### config.mk
export PLATFORM = ihp-sg13g2
export DESIGN_NAME = sync_fifo_ctrl_flat
export DESIGN_NICKNAME = d
export VERILOG_FILES = /design/src/rtl/fifo_pkg.sv /design/src/rtl/sync_fifo_ctrl_if.sv /design/src/rtl/fifo_mem_2p.sv /design/src/rtl/sync_fifo_ctrl.sv /design/src/flat_wrapper.sv
export SDC_FILE = /design/constraint.sdc
export NUM_CORES = 1
export LEC_CHECK = 0
export BUFFER_PORTS_ARGS = -buffer_cell sg13g2_buf_1
export CAP_MARGIN = 20
export CELL_PAD_IN_SITES_DETAIL_PLACEMENT = 0
export CELL_PAD_IN_SITES_GLOBAL_PLACEMENT = 1
export CORE_ASPECT_RATIO = 0.75
export CORE_MARGIN = 25
export CORE_UTILIZATION = 25
export CTS_CLUSTER_DIAMETER = 150
export DETAILED_ROUTE_END_ITERATION = 16
export MAX_ROUTING_LAYER = Metal4
export PLACE_DENSITY_LB_ADDON = 0.12
export RECOVER_POWER = 25
export REMOVE_ABC_BUFFERS = 1
export SLEW_MARGIN = 40
export SYNTH_ARGS = -nofsm -noshare
export SYNTH_HDL_FRONTEND = slang
export SYNTH_SLANG_ARGS = --single-unit
### constraint.sdc
create_clock -name clk_in -period 1.6 [get_ports clk_in]
set_input_delay 0.16 -clock clk_in [delete_from_list [all_inputs] [get_ports clk_in]]
set_output_delay 0.16 -clock clk_in [all_outputs]
set_load 0.01 [all_outputs]
### src/rtl/fifo_pkg.sv
// Purpose: shared FIFO helpers: depth derivation, count width, parameter
//          legality checks and the packed status-flag payload.
// Ports:   none (package).
package fifo_pkg;

    // Number of storage words for a given address width.
    function automatic int unsigned fifo_depth(input int unsigned asize);
        return 32'd1 << asize;
    endfunction

    // Occupancy counter width: must represent 0..DEPTH inclusive.
    function automatic int unsigned fifo_cnt_width(input int unsigned asize);
        return asize + 32'd1;
    endfunction

    // Elaboration-time legality of the parameter set.
    function automatic bit fifo_params_legal(input int unsigned dsize,
                                             input int unsigned asize,
                                             input int unsigned af_level,
                                             input int unsigned ae_level);
        int unsigned depth;
        depth = fifo_depth(asize);
        return (dsize >= 32'd1) && (asize >= 32'd1) && (asize <= 32'd8) &&
               (af_level >= 32'd1) && (af_level <= depth) &&
               (ae_level <= depth - 32'd1);
    endfunction

    // Occupancy-derived status flags, registered together.
    typedef struct packed {
        logic empty;
        logic full;
        logic almost_empty;
        logic almost_full;
    } fifo_flags_t;

endpackage

### src/rtl/sync_fifo_ctrl_if.sv
// Purpose: producer/consumer bus of the synchronous FIFO.
// Ports:   master drives requests and write data; slave (the FIFO) drives
//          read data, occupancy, status and sticky error flags.
interface sync_fifo_ctrl_if #(
    parameter int unsigned DSIZE = 140,
    parameter int unsigned ASIZE = 2
);
    logic               fifo_w_enable;
    logic               fifo_r_enable;
    logic               fifo_flush;
    logic               err_clr;
    logic [DSIZE-1:0]   data_to_fifo;
    logic [DSIZE-1:0]   data_from_fifo;
    logic               fifo_empty;
    logic               fifo_full;
    logic               fifo_almost_full;
    logic               fifo_almost_empty;
    logic [ASIZE:0]     fifo_count;
    logic               fifo_overflow;
    logic               fifo_underflow;

    modport master (
        output fifo_w_enable, fifo_r_enable, fifo_flush, err_clr, data_to_fifo,
        input  data_from_fifo, fifo_empty, fifo_full, fifo_almost_full,
               fifo_almost_empty, fifo_count, fifo_overflow, fifo_underflow
    );

    modport slave (
        input  fifo_w_enable, fifo_r_enable, fifo_flush, err_clr, data_to_fifo,
        output data_from_fifo, fifo_empty, fifo_full, fifo_almost_full,
               fifo_almost_empty, fifo_count, fifo_overflow, fifo_underflow
    );
endinterface

### src/rtl/fifo_mem_2p.sv
// Purpose: DSIZE x DEPTH register array, one write port, one async read port.
// Ports:   clk_i, we_i/waddr_i/wdata_i (write), raddr_i -> rdata_o (read).
module fifo_mem_2p
    import fifo_pkg::*;
#(
    parameter int unsigned DSIZE = 140,
    parameter int unsigned ASIZE = 2
) (
    input  logic             clk_i,
    input  logic             we_i,
    input  logic [ASIZE-1:0] waddr_i,
    input  logic [DSIZE-1:0] wdata_i,
    input  logic [ASIZE-1:0] raddr_i,
    output logic [DSIZE-1:0] rdata_o
);
    localparam int unsigned DEPTH = fifo_depth(ASIZE);

    logic [DSIZE-1:0] mem_q [DEPTH];

    // Storage has no reset: contents are meaningless until written.
    always_ff @(posedge clk_i) begin
        if (we_i) begin
            mem_q[waddr_i] <= wdata_i;
        end
    end

    assign rdata_o = mem_q[raddr_i];
endmodule

### src/rtl/sync_fifo_ctrl.sv
// Purpose: single-clock parametrised FIFO with thresholds, occupancy count,
//          optional first-word-fall-through, flush and sticky error flags.
// Ports:   clk_in, rst_n (async active-low), bus (slave side of
//          sync_fifo_ctrl_if: requests in, data/status out).
module sync_fifo_ctrl
    import fifo_pkg::*;
#(
    parameter int unsigned DSIZE    = 140,
    parameter int unsigned ASIZE    = 2,
    parameter int unsigned AF_LEVEL = 3,
    parameter int unsigned AE_LEVEL = 1,
    parameter int unsigned FWFT     = 0
) (
    input  logic             clk_in,
    input  logic             rst_n,
    sync_fifo_ctrl_if.slave  bus
);
    localparam int unsigned DEPTH = fifo_depth(ASIZE);
    localparam int unsigned CW    = fifo_cnt_width(ASIZE);

    generate
        if (!fifo_params_legal(DSIZE, ASIZE, AF_LEVEL, AE_LEVEL)) begin : g_bad_params
            $error("sync_fifo_ctrl: illegal DSIZE/ASIZE/AF_LEVEL/AE_LEVEL combination");
        end
    endgenerate

    logic [ASIZE-1:0] wptr_q, wptr_d;
    logic [ASIZE-1:0] rptr_q, rptr_d;
    logic [CW-1:0]    count_q, count_d;
    fifo_flags_t      flags_q, flags_d;
    logic             ovf_q, ovf_d;
    logic             unf_q, unf_d;
    logic [DSIZE-1:0] dout_q, dout_d;

    logic             rd_acc_c;
    logic             wr_acc_c;
    logic [DSIZE-1:0] mem_rdata_c;

    fifo_mem_2p #(
        .DSIZE (DSIZE),
        .ASIZE (ASIZE)
    ) u_mem (
        .clk_i   (clk_in),
        .we_i    (wr_acc_c),
        .waddr_i (wptr_q),
        .wdata_i (bus.data_to_fifo),
        .raddr_i (rptr_q),
        .rdata_o (mem_rdata_c)
    );

    // State register.
    always_ff @(posedge clk_in or negedge rst_n) begin
        if (!rst_n) begin
            wptr_q  <= '0;
            rptr_q  <= '0;
            count_q <= '0;
            flags_q <= '{empty: 1'b1, full: 1'b0, almost_empty: 1'b1, almost_full: 1'b0};
            ovf_q   <= 1'b0;
            unf_q   <= 1'b0;
            dout_q  <= '0;
        end else begin
            wptr_q  <= wptr_d;
            rptr_q  <= rptr_d;
            count_q <= count_d;
            flags_q <= flags_d;
            ovf_q   <= ovf_d;
            unf_q   <= unf_d;
            dout_q  <= dout_d;
        end
    end

    // Accept decisions, next pointers/count, flags and error tracking.
    always_comb begin
        wptr_d  = wptr_q;
        rptr_d  = rptr_q;
        count_d = count_q;
        dout_d  = dout_q;

        // Flush swallows any same-cycle request; a write at full is still
        // accepted when a read frees the slot in the same cycle.
        rd_acc_c = bus.fifo_r_enable & ~flags_q.empty & ~bus.fifo_flush;
        wr_acc_c = bus.fifo_w_enable & (~flags_q.full | rd_acc_c) & ~bus.fifo_flush;

        if (bus.fifo_flush) begin
            wptr_d  = '0;
            rptr_d  = '0;
            count_d = '0;
        end else begin
            if (wr_acc_c) wptr_d = wptr_q + ASIZE'(1);
            if (rd_acc_c) rptr_d = rptr_q + ASIZE'(1);
            unique case ({wr_acc_c, rd_acc_c})
                2'b10:   count_d = count_q + CW'(1);
                2'b01:   count_d = count_q - CW'(1);
                default: count_d = count_q;
            endcase
        end

        if ((FWFT == 0) && rd_acc_c) begin
            dout_d = mem_rdata_c;
        end

        // Error set dominates a simultaneous clear.
        ovf_d = (ovf_q & ~bus.err_clr) |
                (bus.fifo_w_enable & flags_q.full & ~rd_acc_c & ~bus.fifo_flush);
        unf_d = (unf_q & ~bus.err_clr) |
                (bus.fifo_r_enable & flags_q.empty & ~bus.fifo_flush);

        flags_d.empty        = (count_d == '0);
        flags_d.full         = (count_d == CW'(DEPTH));
        flags_d.almost_empty = (count_d <= CW'(AE_LEVEL));
        flags_d.almost_full  = (count_d >= CW'(AF_LEVEL));
    end

    assign bus.fifo_count        = count_q;
    assign bus.fifo_empty        = flags_q.empty;
    assign bus.fifo_full         = flags_q.full;
    assign bus.fifo_almost_empty = flags_q.almost_empty;
    assign bus.fifo_almost_full  = flags_q.almost_full;
    assign bus.fifo_overflow     = ovf_q;
    assign bus.fifo_underflow    = unf_q;

    // FWFT presents the head word straight from storage, forced to 0 when empty.
    generate
        if (FWFT != 0) begin : g_fwft
            assign bus.data_from_fifo = flags_q.empty ? '0 : mem_rdata_c;
        end else begin : g_std
            assign bus.data_from_fifo = dout_q;
        end
    endgenerate
endmodule
### src/flat_wrapper.sv
// flat-port wrapper written by rule: the top's interface ports become plain ports
module sync_fifo_ctrl_flat import fifo_pkg::*;
#(
    parameter int unsigned DSIZE    = 140,
    parameter int unsigned ASIZE    = 2,
    parameter int unsigned AF_LEVEL = 3,
    parameter int unsigned AE_LEVEL = 1,
    parameter int unsigned FWFT     = 0
)
  (clk_in, rst_n, bus_fifo_w_enable, bus_fifo_r_enable, bus_fifo_flush, bus_err_clr, bus_data_to_fifo, bus_data_from_fifo, bus_fifo_empty, bus_fifo_full, bus_fifo_almost_full, bus_fifo_almost_empty, bus_fifo_count, bus_fifo_overflow, bus_fifo_underflow);
  sync_fifo_ctrl_if #(.DSIZE(DSIZE), .ASIZE(ASIZE)) bus_i ();
  input  logic clk_in;
  input  logic rst_n;
  input wire logic [$bits(bus_i.fifo_w_enable)-1:0] bus_fifo_w_enable;
  input wire logic [$bits(bus_i.fifo_r_enable)-1:0] bus_fifo_r_enable;
  input wire logic [$bits(bus_i.fifo_flush)-1:0] bus_fifo_flush;
  input wire logic [$bits(bus_i.err_clr)-1:0] bus_err_clr;
  input wire logic [$bits(bus_i.data_to_fifo)-1:0] bus_data_to_fifo;
  output wire logic [$bits(bus_i.data_from_fifo)-1:0] bus_data_from_fifo;
  output wire logic [$bits(bus_i.fifo_empty)-1:0] bus_fifo_empty;
  output wire logic [$bits(bus_i.fifo_full)-1:0] bus_fifo_full;
  output wire logic [$bits(bus_i.fifo_almost_full)-1:0] bus_fifo_almost_full;
  output wire logic [$bits(bus_i.fifo_almost_empty)-1:0] bus_fifo_almost_empty;
  output wire logic [$bits(bus_i.fifo_count)-1:0] bus_fifo_count;
  output wire logic [$bits(bus_i.fifo_overflow)-1:0] bus_fifo_overflow;
  output wire logic [$bits(bus_i.fifo_underflow)-1:0] bus_fifo_underflow;
  assign bus_i.fifo_w_enable = bus_fifo_w_enable;
  assign bus_i.fifo_r_enable = bus_fifo_r_enable;
  assign bus_i.fifo_flush = bus_fifo_flush;
  assign bus_i.err_clr = bus_err_clr;
  assign bus_i.data_to_fifo = bus_data_to_fifo;
  assign bus_data_from_fifo = bus_i.data_from_fifo;
  assign bus_fifo_empty = bus_i.fifo_empty;
  assign bus_fifo_full = bus_i.fifo_full;
  assign bus_fifo_almost_full = bus_i.fifo_almost_full;
  assign bus_fifo_almost_empty = bus_i.fifo_almost_empty;
  assign bus_fifo_count = bus_i.fifo_count;
  assign bus_fifo_overflow = bus_i.fifo_overflow;
  assign bus_fifo_underflow = bus_i.fifo_underflow;
  sync_fifo_ctrl #(.DSIZE(DSIZE), .ASIZE(ASIZE), .AF_LEVEL(AF_LEVEL), .AE_LEVEL(AE_LEVEL), .FWFT(FWFT)) u_core (.clk_in(clk_in), .rst_n(rst_n), .bus(bus_i));
endmodule
==> reports/qor.yml, run 1 <==
status: "finished, violations left"
violations: "max-fanout violations"
synthTopCellsByArea: "dfrbpq_1 63%, mux2_1 23%, mux4_1 9.6%"
seq_area_frac_synth_pct: 62.9
p_leak_nw: 9880
arrival_ps: 1690
nFillCells: 13700
fmax_ghz: 0.688
grt_max_degree: 17
critPathKind: "input port to flip-flop"
rsz0062_at_grt: "false"
tap_cells: 0
crit_slowest_cell: "dlygate4sd3_1"
numCtsBuffers: 107
hp-class: "input port to flip-flop"
ir_drop_v: 0.0197
r2r_end: "u_core.u_mem.mem_q[0][105]"
endpoint: "u_core.u_mem.mem_q[0][105]"
die_h_um: 458
post-route-util_pct: 31.8
rr_startpoint: "u_core.bus.fifo_empty"
critical_path_buf_inv_count: 5
grt_pass1_vias: 19900
syn_area_per_cell_um2: 32.0
overflow: 0
final_common_cell: "dfrbpq_1"
firstDrtPassIters: 4
yosys.area.top_type_share_pct: 62.9
area_growth_syn_to_layout_pct: 26.0
antenna_found_initial: 2
grt_pass1_wl_mm: 165
boundaryPins: 295
setup_viol: 0
critPathLaunch: "bus_fifo_r_enable"
cp-end-kind: "flip-flop"
cts_buffer_depth: 3
hpwl_mm: 87.1
yosysWarnings: 1
synthCells: 1733
cts_root_buf: "buf_16"
maxCapViolCount: 0
num_vias: 16700
rr_worst_depth: 8
drtIter0Drc: 440
initial_core_util_pct: 25.3
crit_path_start_kind: "input port"
fp.dieW_um: 594
skew_ps: 32.0
path_clk_slew_ps: 30
worstPathRequired_ps: 1840
io_buffers: 294
core-area_mm2: 0.220
slew_headroom_pct: 86.3
drv_fanout: 1
drv_slew: 0
worst_pin_slew_ps: 345
synth-main-ff-cell: "dfrbpq_1"
final_cell_mix: "713 x dfrbpq_1, 703 x mux2_1, 560 x tiehi, 396 x buf_1, 142 x dlygate4sd3_1"
post_cts_resized: 0
critical_path.top_delay_family: "buffers and inverters"
tns_ps: 0
wl_per_cell_um: 38.4
period_needed_ps: 1450
power.density_mw_per_mm2: 888
period_share_pct: 90.8
route.antenna.remaining_nets: 0
grt_use_total_pct: 7.48
crit_cells: 10
drc_errors: 0
routed_wirelength_mm: 114
slowest_delay_ps: 350
power.total_mw: 62.1
clock_sinks: 713
yosysTopAreaCell: "dfrbpq_1"
synth.distinct_cells: 30
r2r_setup_slack_ps: 190
crit_fanout: 8
dieArea_mm2: 0.272
ys_ff_latch: 713
layout.nets: 3101
finalHoldViolCount: 0
syn-cell-area_mm2: 0.0555
path_cells: "dlygate4sd3_1 -> buf_1 -> nand2_2 -> a21oi_2 -> nand2b_1 -> nor2_2 -> buf_8 -> buf_8 -> buf_2 -> mux2_1"
cts_max_level: 4
vias_per_cell: 5.63
crit_top_cell: "buf_8"
drive_gt1_share_pct: 8.78
cts_tree: "built"
finalWeightedCongestion: 0.617
clock_latency_ps: 380
fp-row-count: 107
[cell families (layout without fill, tap and decap cells)]
kind of cell	Yosys count	count (layout)	synth area share [%]
muxes	843	843	32.6
buffers and inverters	126	795	3.60
and+or+nand+nor	39	39	0.667
DFF	713	713	62.9
other	1	562	0.0131
xor gates and xnor gates	4	4	0.105
AOI/OAI and AO/OA	7	7	0.144
[state kept, by name (all words and copies together), names as in the netlist, 2 cells and up]
register / flops
u_core.bus.data_from_fifo: 140
u_core.bus.fifo_count: 3
u_core.u_mem.mem_q: 560
u_core.wptr_q: 2
u_core.rptr_q: 2
[power breakdown]
part	internal (mW)	switching, mW
Clock	10.3	5.54
Sequential	33.3	2.19
Combinational	6.78	3.97
Total	50.4	11.7
[final cells by class]
class / count / area, um^2 / share of cell area, %
Clock inverter: 1 / 5.44 / 0.00778
Sequential cell: 713 / 34900 / 49.9
Tie cell: 560 / 4060 / 5.81
Antenna cell: 2 / 10.9 / 0.0156
Timing Repair Buffer: 677 / 7160 / 10.2
Clock buffer: 114 / 5170 / 7.39
Inverter: 3 / 16.3 / 0.0233
Multi-Input combinational cell: 893 / 18600 / 26.6
[per-stage QoR]
| stage | hold slack, ps | cell area, um^2 | cells | setup slack [ps] |
|---|---|---|---|---|
| final | 87.9 | 70000 | 2963 | 147 |
| after CTS | 10.9 | 70000 | 2960 | 61.3 |
| after floorplan | 213 | 57600 | 2169 | -4030 |
| after detailed placement | 284 | 62500 | 2704 | 66.2 |
| after global placement | 284 | 62500 | 2704 | 51.5 |
| after global routing | 8.08 | 69900 | 2962 | 36.6 |
[Yosys cell counts, types with 2 or more instances]
master,count
dfrbpq_1,713
mux2_1,703
mux4_1,140
buf_8,32
buf_2,29
buf_4,29
buf_1,25
buf_16,8
nand2b_1,6
nor2_1,6
nand2_1,5
nand3b_1,5
and2_1,3
inv_1,3
or2_1,3
xor2_1,3
a21oi_2,2
nand2_2,2
nand3_1,2
nor2_2,2
nor2b_1,2
o21ai_1,2
[worst reg2reg max path, stage by stage (launching register included)]
cell      delay (ps)
dfrbpq_1         240
nand2_2          110
a21oi_2          160
nand2b_1         100
nor2_2           130
buf_8            140
buf_8            120
buf_2            120
mux2_1           170
[metal layers]
layer	vias to the layer above	wire, um	track usage, %
Metal1	9073	-	-
Metal2	7584	56200	11.7
Metal3	15	57400	10.1
Metal4	0	247	0
Metal5	-	0	-
[what timing repair did]
item / in CTS / in global routing
setup endpoints to repair: 0 / 0
endpoints found under the hold margin: 552 / 1
setup buffers: 0 / 0
hold buffers: 141 / 1
[how the worst min path moves through the flow]
stage                              start                          to  cells past startpoint
2_1_floorplan             bus_fifo_flush            u_core.wptr_q[1]                      1
3_3_place_gp   u_core.bus.fifo_underflow   u_core.bus.fifo_underflow                      2
3_5_place_dp    u_core.bus.fifo_overflow    u_core.bus.fifo_overflow                      2
4_1_cts            bus_data_to_fifo[114]  u_core.u_mem.mem_q[0][114]                      2
5_1_grt            bus_data_to_fifo[114]  u_core.u_mem.mem_q[0][114]                      2
6_report           bus_data_to_fifo[114]  u_core.u_mem.mem_q[0][114]                      2
(Power assumes the default switching activity.)
==> inputs of run 2 (changes only) <==
--- a/config.mk
+++ b/config.mk
@@ -21,4 +21,5 @@
 export SLEW_MARGIN = 40
 export SYNTH_ARGS = -nofsm -noshare
 export SYNTH_HDL_FRONTEND = slang
+export SYNTH_HIERARCHICAL = 1
 export SYNTH_SLANG_ARGS = --single-unit
==> run 2 against run 1 <==
  * The flow still finishes with violations (max-fanout violations)
  * Setup slack worse by 25 ps
  * Utilization shrank 0.34 points
  * Register-to-register slack worse by 70 ps
  * Power down 5.5%
  * Maximum frequency fell by 1.7%
  * Global-route usage barely moved
  * Largest cell class unchanged
  * Sequential power down 3%
  * Combinational power fell by 22%
  * First-iteration DRC count grew 29%
  * Die area rose by 1.4%
  * Sequential share of layout area is 0.32 points lower
  * Highest routed layer unchanged
==> reports/qor.yml, run 2 <==
synth.distinct_cells: 28  # was 30
crit_path_start_kind: "flip-flop"  # was input port
worstPathRequired_ps: 1840  # about the same
slowest_delay_ps: 200  # was 350 ps
regMostFlops: "u_core/u_mem/mem_q"  # was u_core.u_mem.mem_q
final_common_cell: "dfrbpq_1"  # unchanged
post-place-ws_ps: -234  # was 66.2 ps
antenna_found_initial: 1  # was 2
synthTopCellsByArea: "dfrbpq_1 62%, mux2_1 23%, mux4_1 9.5%"  # was dfrbpq_1 63%, mux2_1 23%, mux4_1 9.6%
initial_core_util_pct: 25.2  # was 25.3%
drive_gt1_share_pct: 8.80  # was 8.78%
path_cells: "nand3b_1 -> a21oi_2 -> inv_2 -> nor3_2 -> buf_1 -> buf_8 -> buf_2 -> mux2_1"  # was dlygate4sd3_1 -> buf_1 -> nand2_2 -> a21oi_2 -> nand2b_1 -> nor2_2 -> buf_8 -> buf_8 -> buf_2 -> mux2_1
status: "finished, violations left"  # unchanged
crit_slowest_cell: "dfrbpq_1"  # was dlygate4sd3_1
critical_path.top_delay_family: "buffers and inverters"  # unchanged
yosysTopAreaCell: "dfrbpq_1"  # unchanged
tap_cells: 0  # unchanged
vias_per_cell: 5.65  # was 5.63
synth-main-ff-cell: "dfrbpq_1"  # unchanged
area_growth_syn_to_layout_pct: 24.8  # was 26.0%
synth_commonest_cells: "713 x dfrbpq_1, 702 x mux2_1, 140 x mux4_1"  # was 713 x dfrbpq_1, 703 x mux2_1, 140 x mux4_1
route.antenna.remaining_nets: 0  # unchanged
largest_reg_flops: 560  # unchanged
routed_wirelength_mm: 117  # was 114 mm
hpwl_mm: 87.7  # was 87.1 mm
grt_pass1_wl_mm: 170  # was 165 mm
worst_pin_slew_ps: 402  # was 345 ps
firstDrtPassIters: 4  # unchanged
die_h_um: 461  # was 458 um
seq_area_frac_synth_pct: 61.9  # was 62.9%
fmax_ghz: 0.676  # was 0.688 GHz
num_vias: 16800  # was 16700
crit_fanout: 8  # unchanged
finalHoldViolCount: 0  # unchanged
layout.nets: 3104  # was 3101
cp-end-kind: "flip-flop"  # unchanged
synth.most_common_cell: "dfrbpq_1"  # unchanged
fin_cells: 2966  # was 2963
syn-cell-area_mm2: 0.0564  # was 0.0555 mm^2
setup_viol: 0  # unchanged
finalWeightedCongestion: 0.602  # was 0.617
path_clk_slew_ps: 20  # was 30 ps
grt_pass1_vias: 19800  # was 19900
p_leak_nw: 10100  # was 9880 nW
cts_root_buf: "buf_16"  # unchanged
maxCapViolCount: 0  # unchanged
final_cell_mix: "713 x dfrbpq_1, 702 x mux2_1, 560 x tiehi, 399 x buf_1, 141 x dlygate4sd3_1"  # was 713 x dfrbpq_1, 703 x mux2_1, 560 x tiehi, 396 x buf_1, 142 x dlygate4sd3_1
critPathKind: "flip-flop to flip-flop"  # was input port to flip-flop
cts_buffer_depth: 3  # unchanged
grt_max_degree: 17  # unchanged
power.total_mw: 58.7  # was 62.1 mW
dpl_cell_area_mm2: 0.0630  # was 0.0625 mm^2
clock_sinks: 713  # unchanged
fp.dieW_um: 599  # was 594 um
violations: "max-fanout violations"  # unchanged
clock_latency_ps: 370  # was 380 ps
yosys.area.top_type_share_pct: 61.9  # was 62.9%
dp_cells: 2707  # was 2704
drv_slew: 0  # unchanged
numCtsBuffers: 107  # unchanged
rsz0062_at_grt: "false"  # unchanged
dieArea_mm2: 0.276  # was 0.272 mm^2
wl_per_cell_um: 39.4  # was 38.4 um
yosysWarnings: 5  # was 1
skew_ps: 23.7  # was 32.0 ps
period_share_pct: 92.4  # was 90.8%
io_buffers: 294  # unchanged
grt_use_total_pct: 7.53  # was 7.48%
tns_ps: 0  # unchanged
drv_fanout: 1  # unchanged
drc_errors: 0  # unchanged
fp-row-count: 108  # was 107
drtIter0Drc: 567  # was 440
period_needed_ps: 1480  # was 1450 ps
fin_ws_ps: 122  # was 147 ps
power.density_mw_per_mm2: 833  # was 888 mW/mm^2
synthCells: 1728  # was 1733
post-route-util_pct: 31.5  # was 31.8%
ys_ff_latch: 713  # unchanged
cts_max_level: 4  # unchanged
slew_headroom_pct: 84.0  # was 86.3%
cts_tree: "built"  # unchanged
overflow: 0  # unchanged
arrival_ps: 1720  # was 1690 ps
fin_area_mm2: 0.0704  # was 0.0700 mm^2
hold_slack_ps: 157  # was 87.9 ps
critical_path_buf_inv_count: 4  # was 5
hp-class: "input port to flip-flop"  # unchanged
ir_drop_v: 0.0133  # was 0.0197 V
core-area_mm2: 0.224  # was 0.220 mm^2
syn_area_per_cell_um2: 32.7  # was 32.0 um^2
boundaryPins: 295  # unchanged
==> run 2: area by class of cell <==
cell class / count / area (um^2)
fillers: 14000 / 153000
flip-flops and latches: 713 / 34900
multi-input cells: 891 / 18600
repair buffers: 676 / 7600
clock buffers: 113 / 5130
tie cells: 560 / 4060
inverters: 9 / 58.1
clock inverters: 3 / 23.6
diodes: 1 / 5.44
==> run 2: cell families after synthesis <==
family                    Yosys count  share of synthesized area (%)
AOI/OAI and AO/OA                   7                          0.122
xor gates and xnor gates            6                          0.154
muxes                             843                           32.1
and+or+nand+nor                    35                          0.605
buffers and inverters             123                           5.14
other                               1                         0.0129
DFF                               713                           61.9
==> run 2: metal layers <==
metal   routed length, um  GRT usage, %
Metal3              56700          9.75
Metal5                  0             -
Metal2              60100          12.3
Metal4                150        0.0207
==> run 2: path summary, 6_finish.rpt <==
path / from / end / slack, ps / depth (start not counted)
max in group asynchronous: rst_n / u_core/bus.data_from_fifo[72] / 510 / 4
min reg2reg: u_core/bus.fifo_underflow / u_core/bus.fifo_underflow / 290 / 2
min: bus_fifo_r_enable / u_core/bus.fifo_underflow / 160 / 4
max reg2reg: u_core/bus.fifo_empty / u_core/u_mem/mem_q[1][61] / 120 / 8
max: u_core/bus.fifo_empty / u_core/u_mem/mem_q[1][61] / 120 / 8
min in group asynchronous: rst_n / u_core/bus.data_from_fifo[4] / 430 / 3
==> run 2: timing repair <==
item                                   4_1_cts  5_1_grt
pin swaps                                    0        2
endpoints found under the hold margin      554        0
gates resized for setup                      1        0
setup buffers                                0        1
setup endpoints to repair                   78       43
cloned                                       0        0
hold buffers                               141        0
==> run 2: power breakdown <==
group          switching [mW]  internal [mW]
Sequential               2.04           32.5
Clock                    5.54           10.3
Combinational            3.06           5.24
==> run 2: worst reg2reg max path, stage delays in order (launching register included) <==
cell      delay, ps
dfrbpq_1        200
nand3b_1        160
a21oi_2         180
inv_2            70
nor3_2          130
buf_1           150
buf_8           120
buf_2           160
mux2_1          200
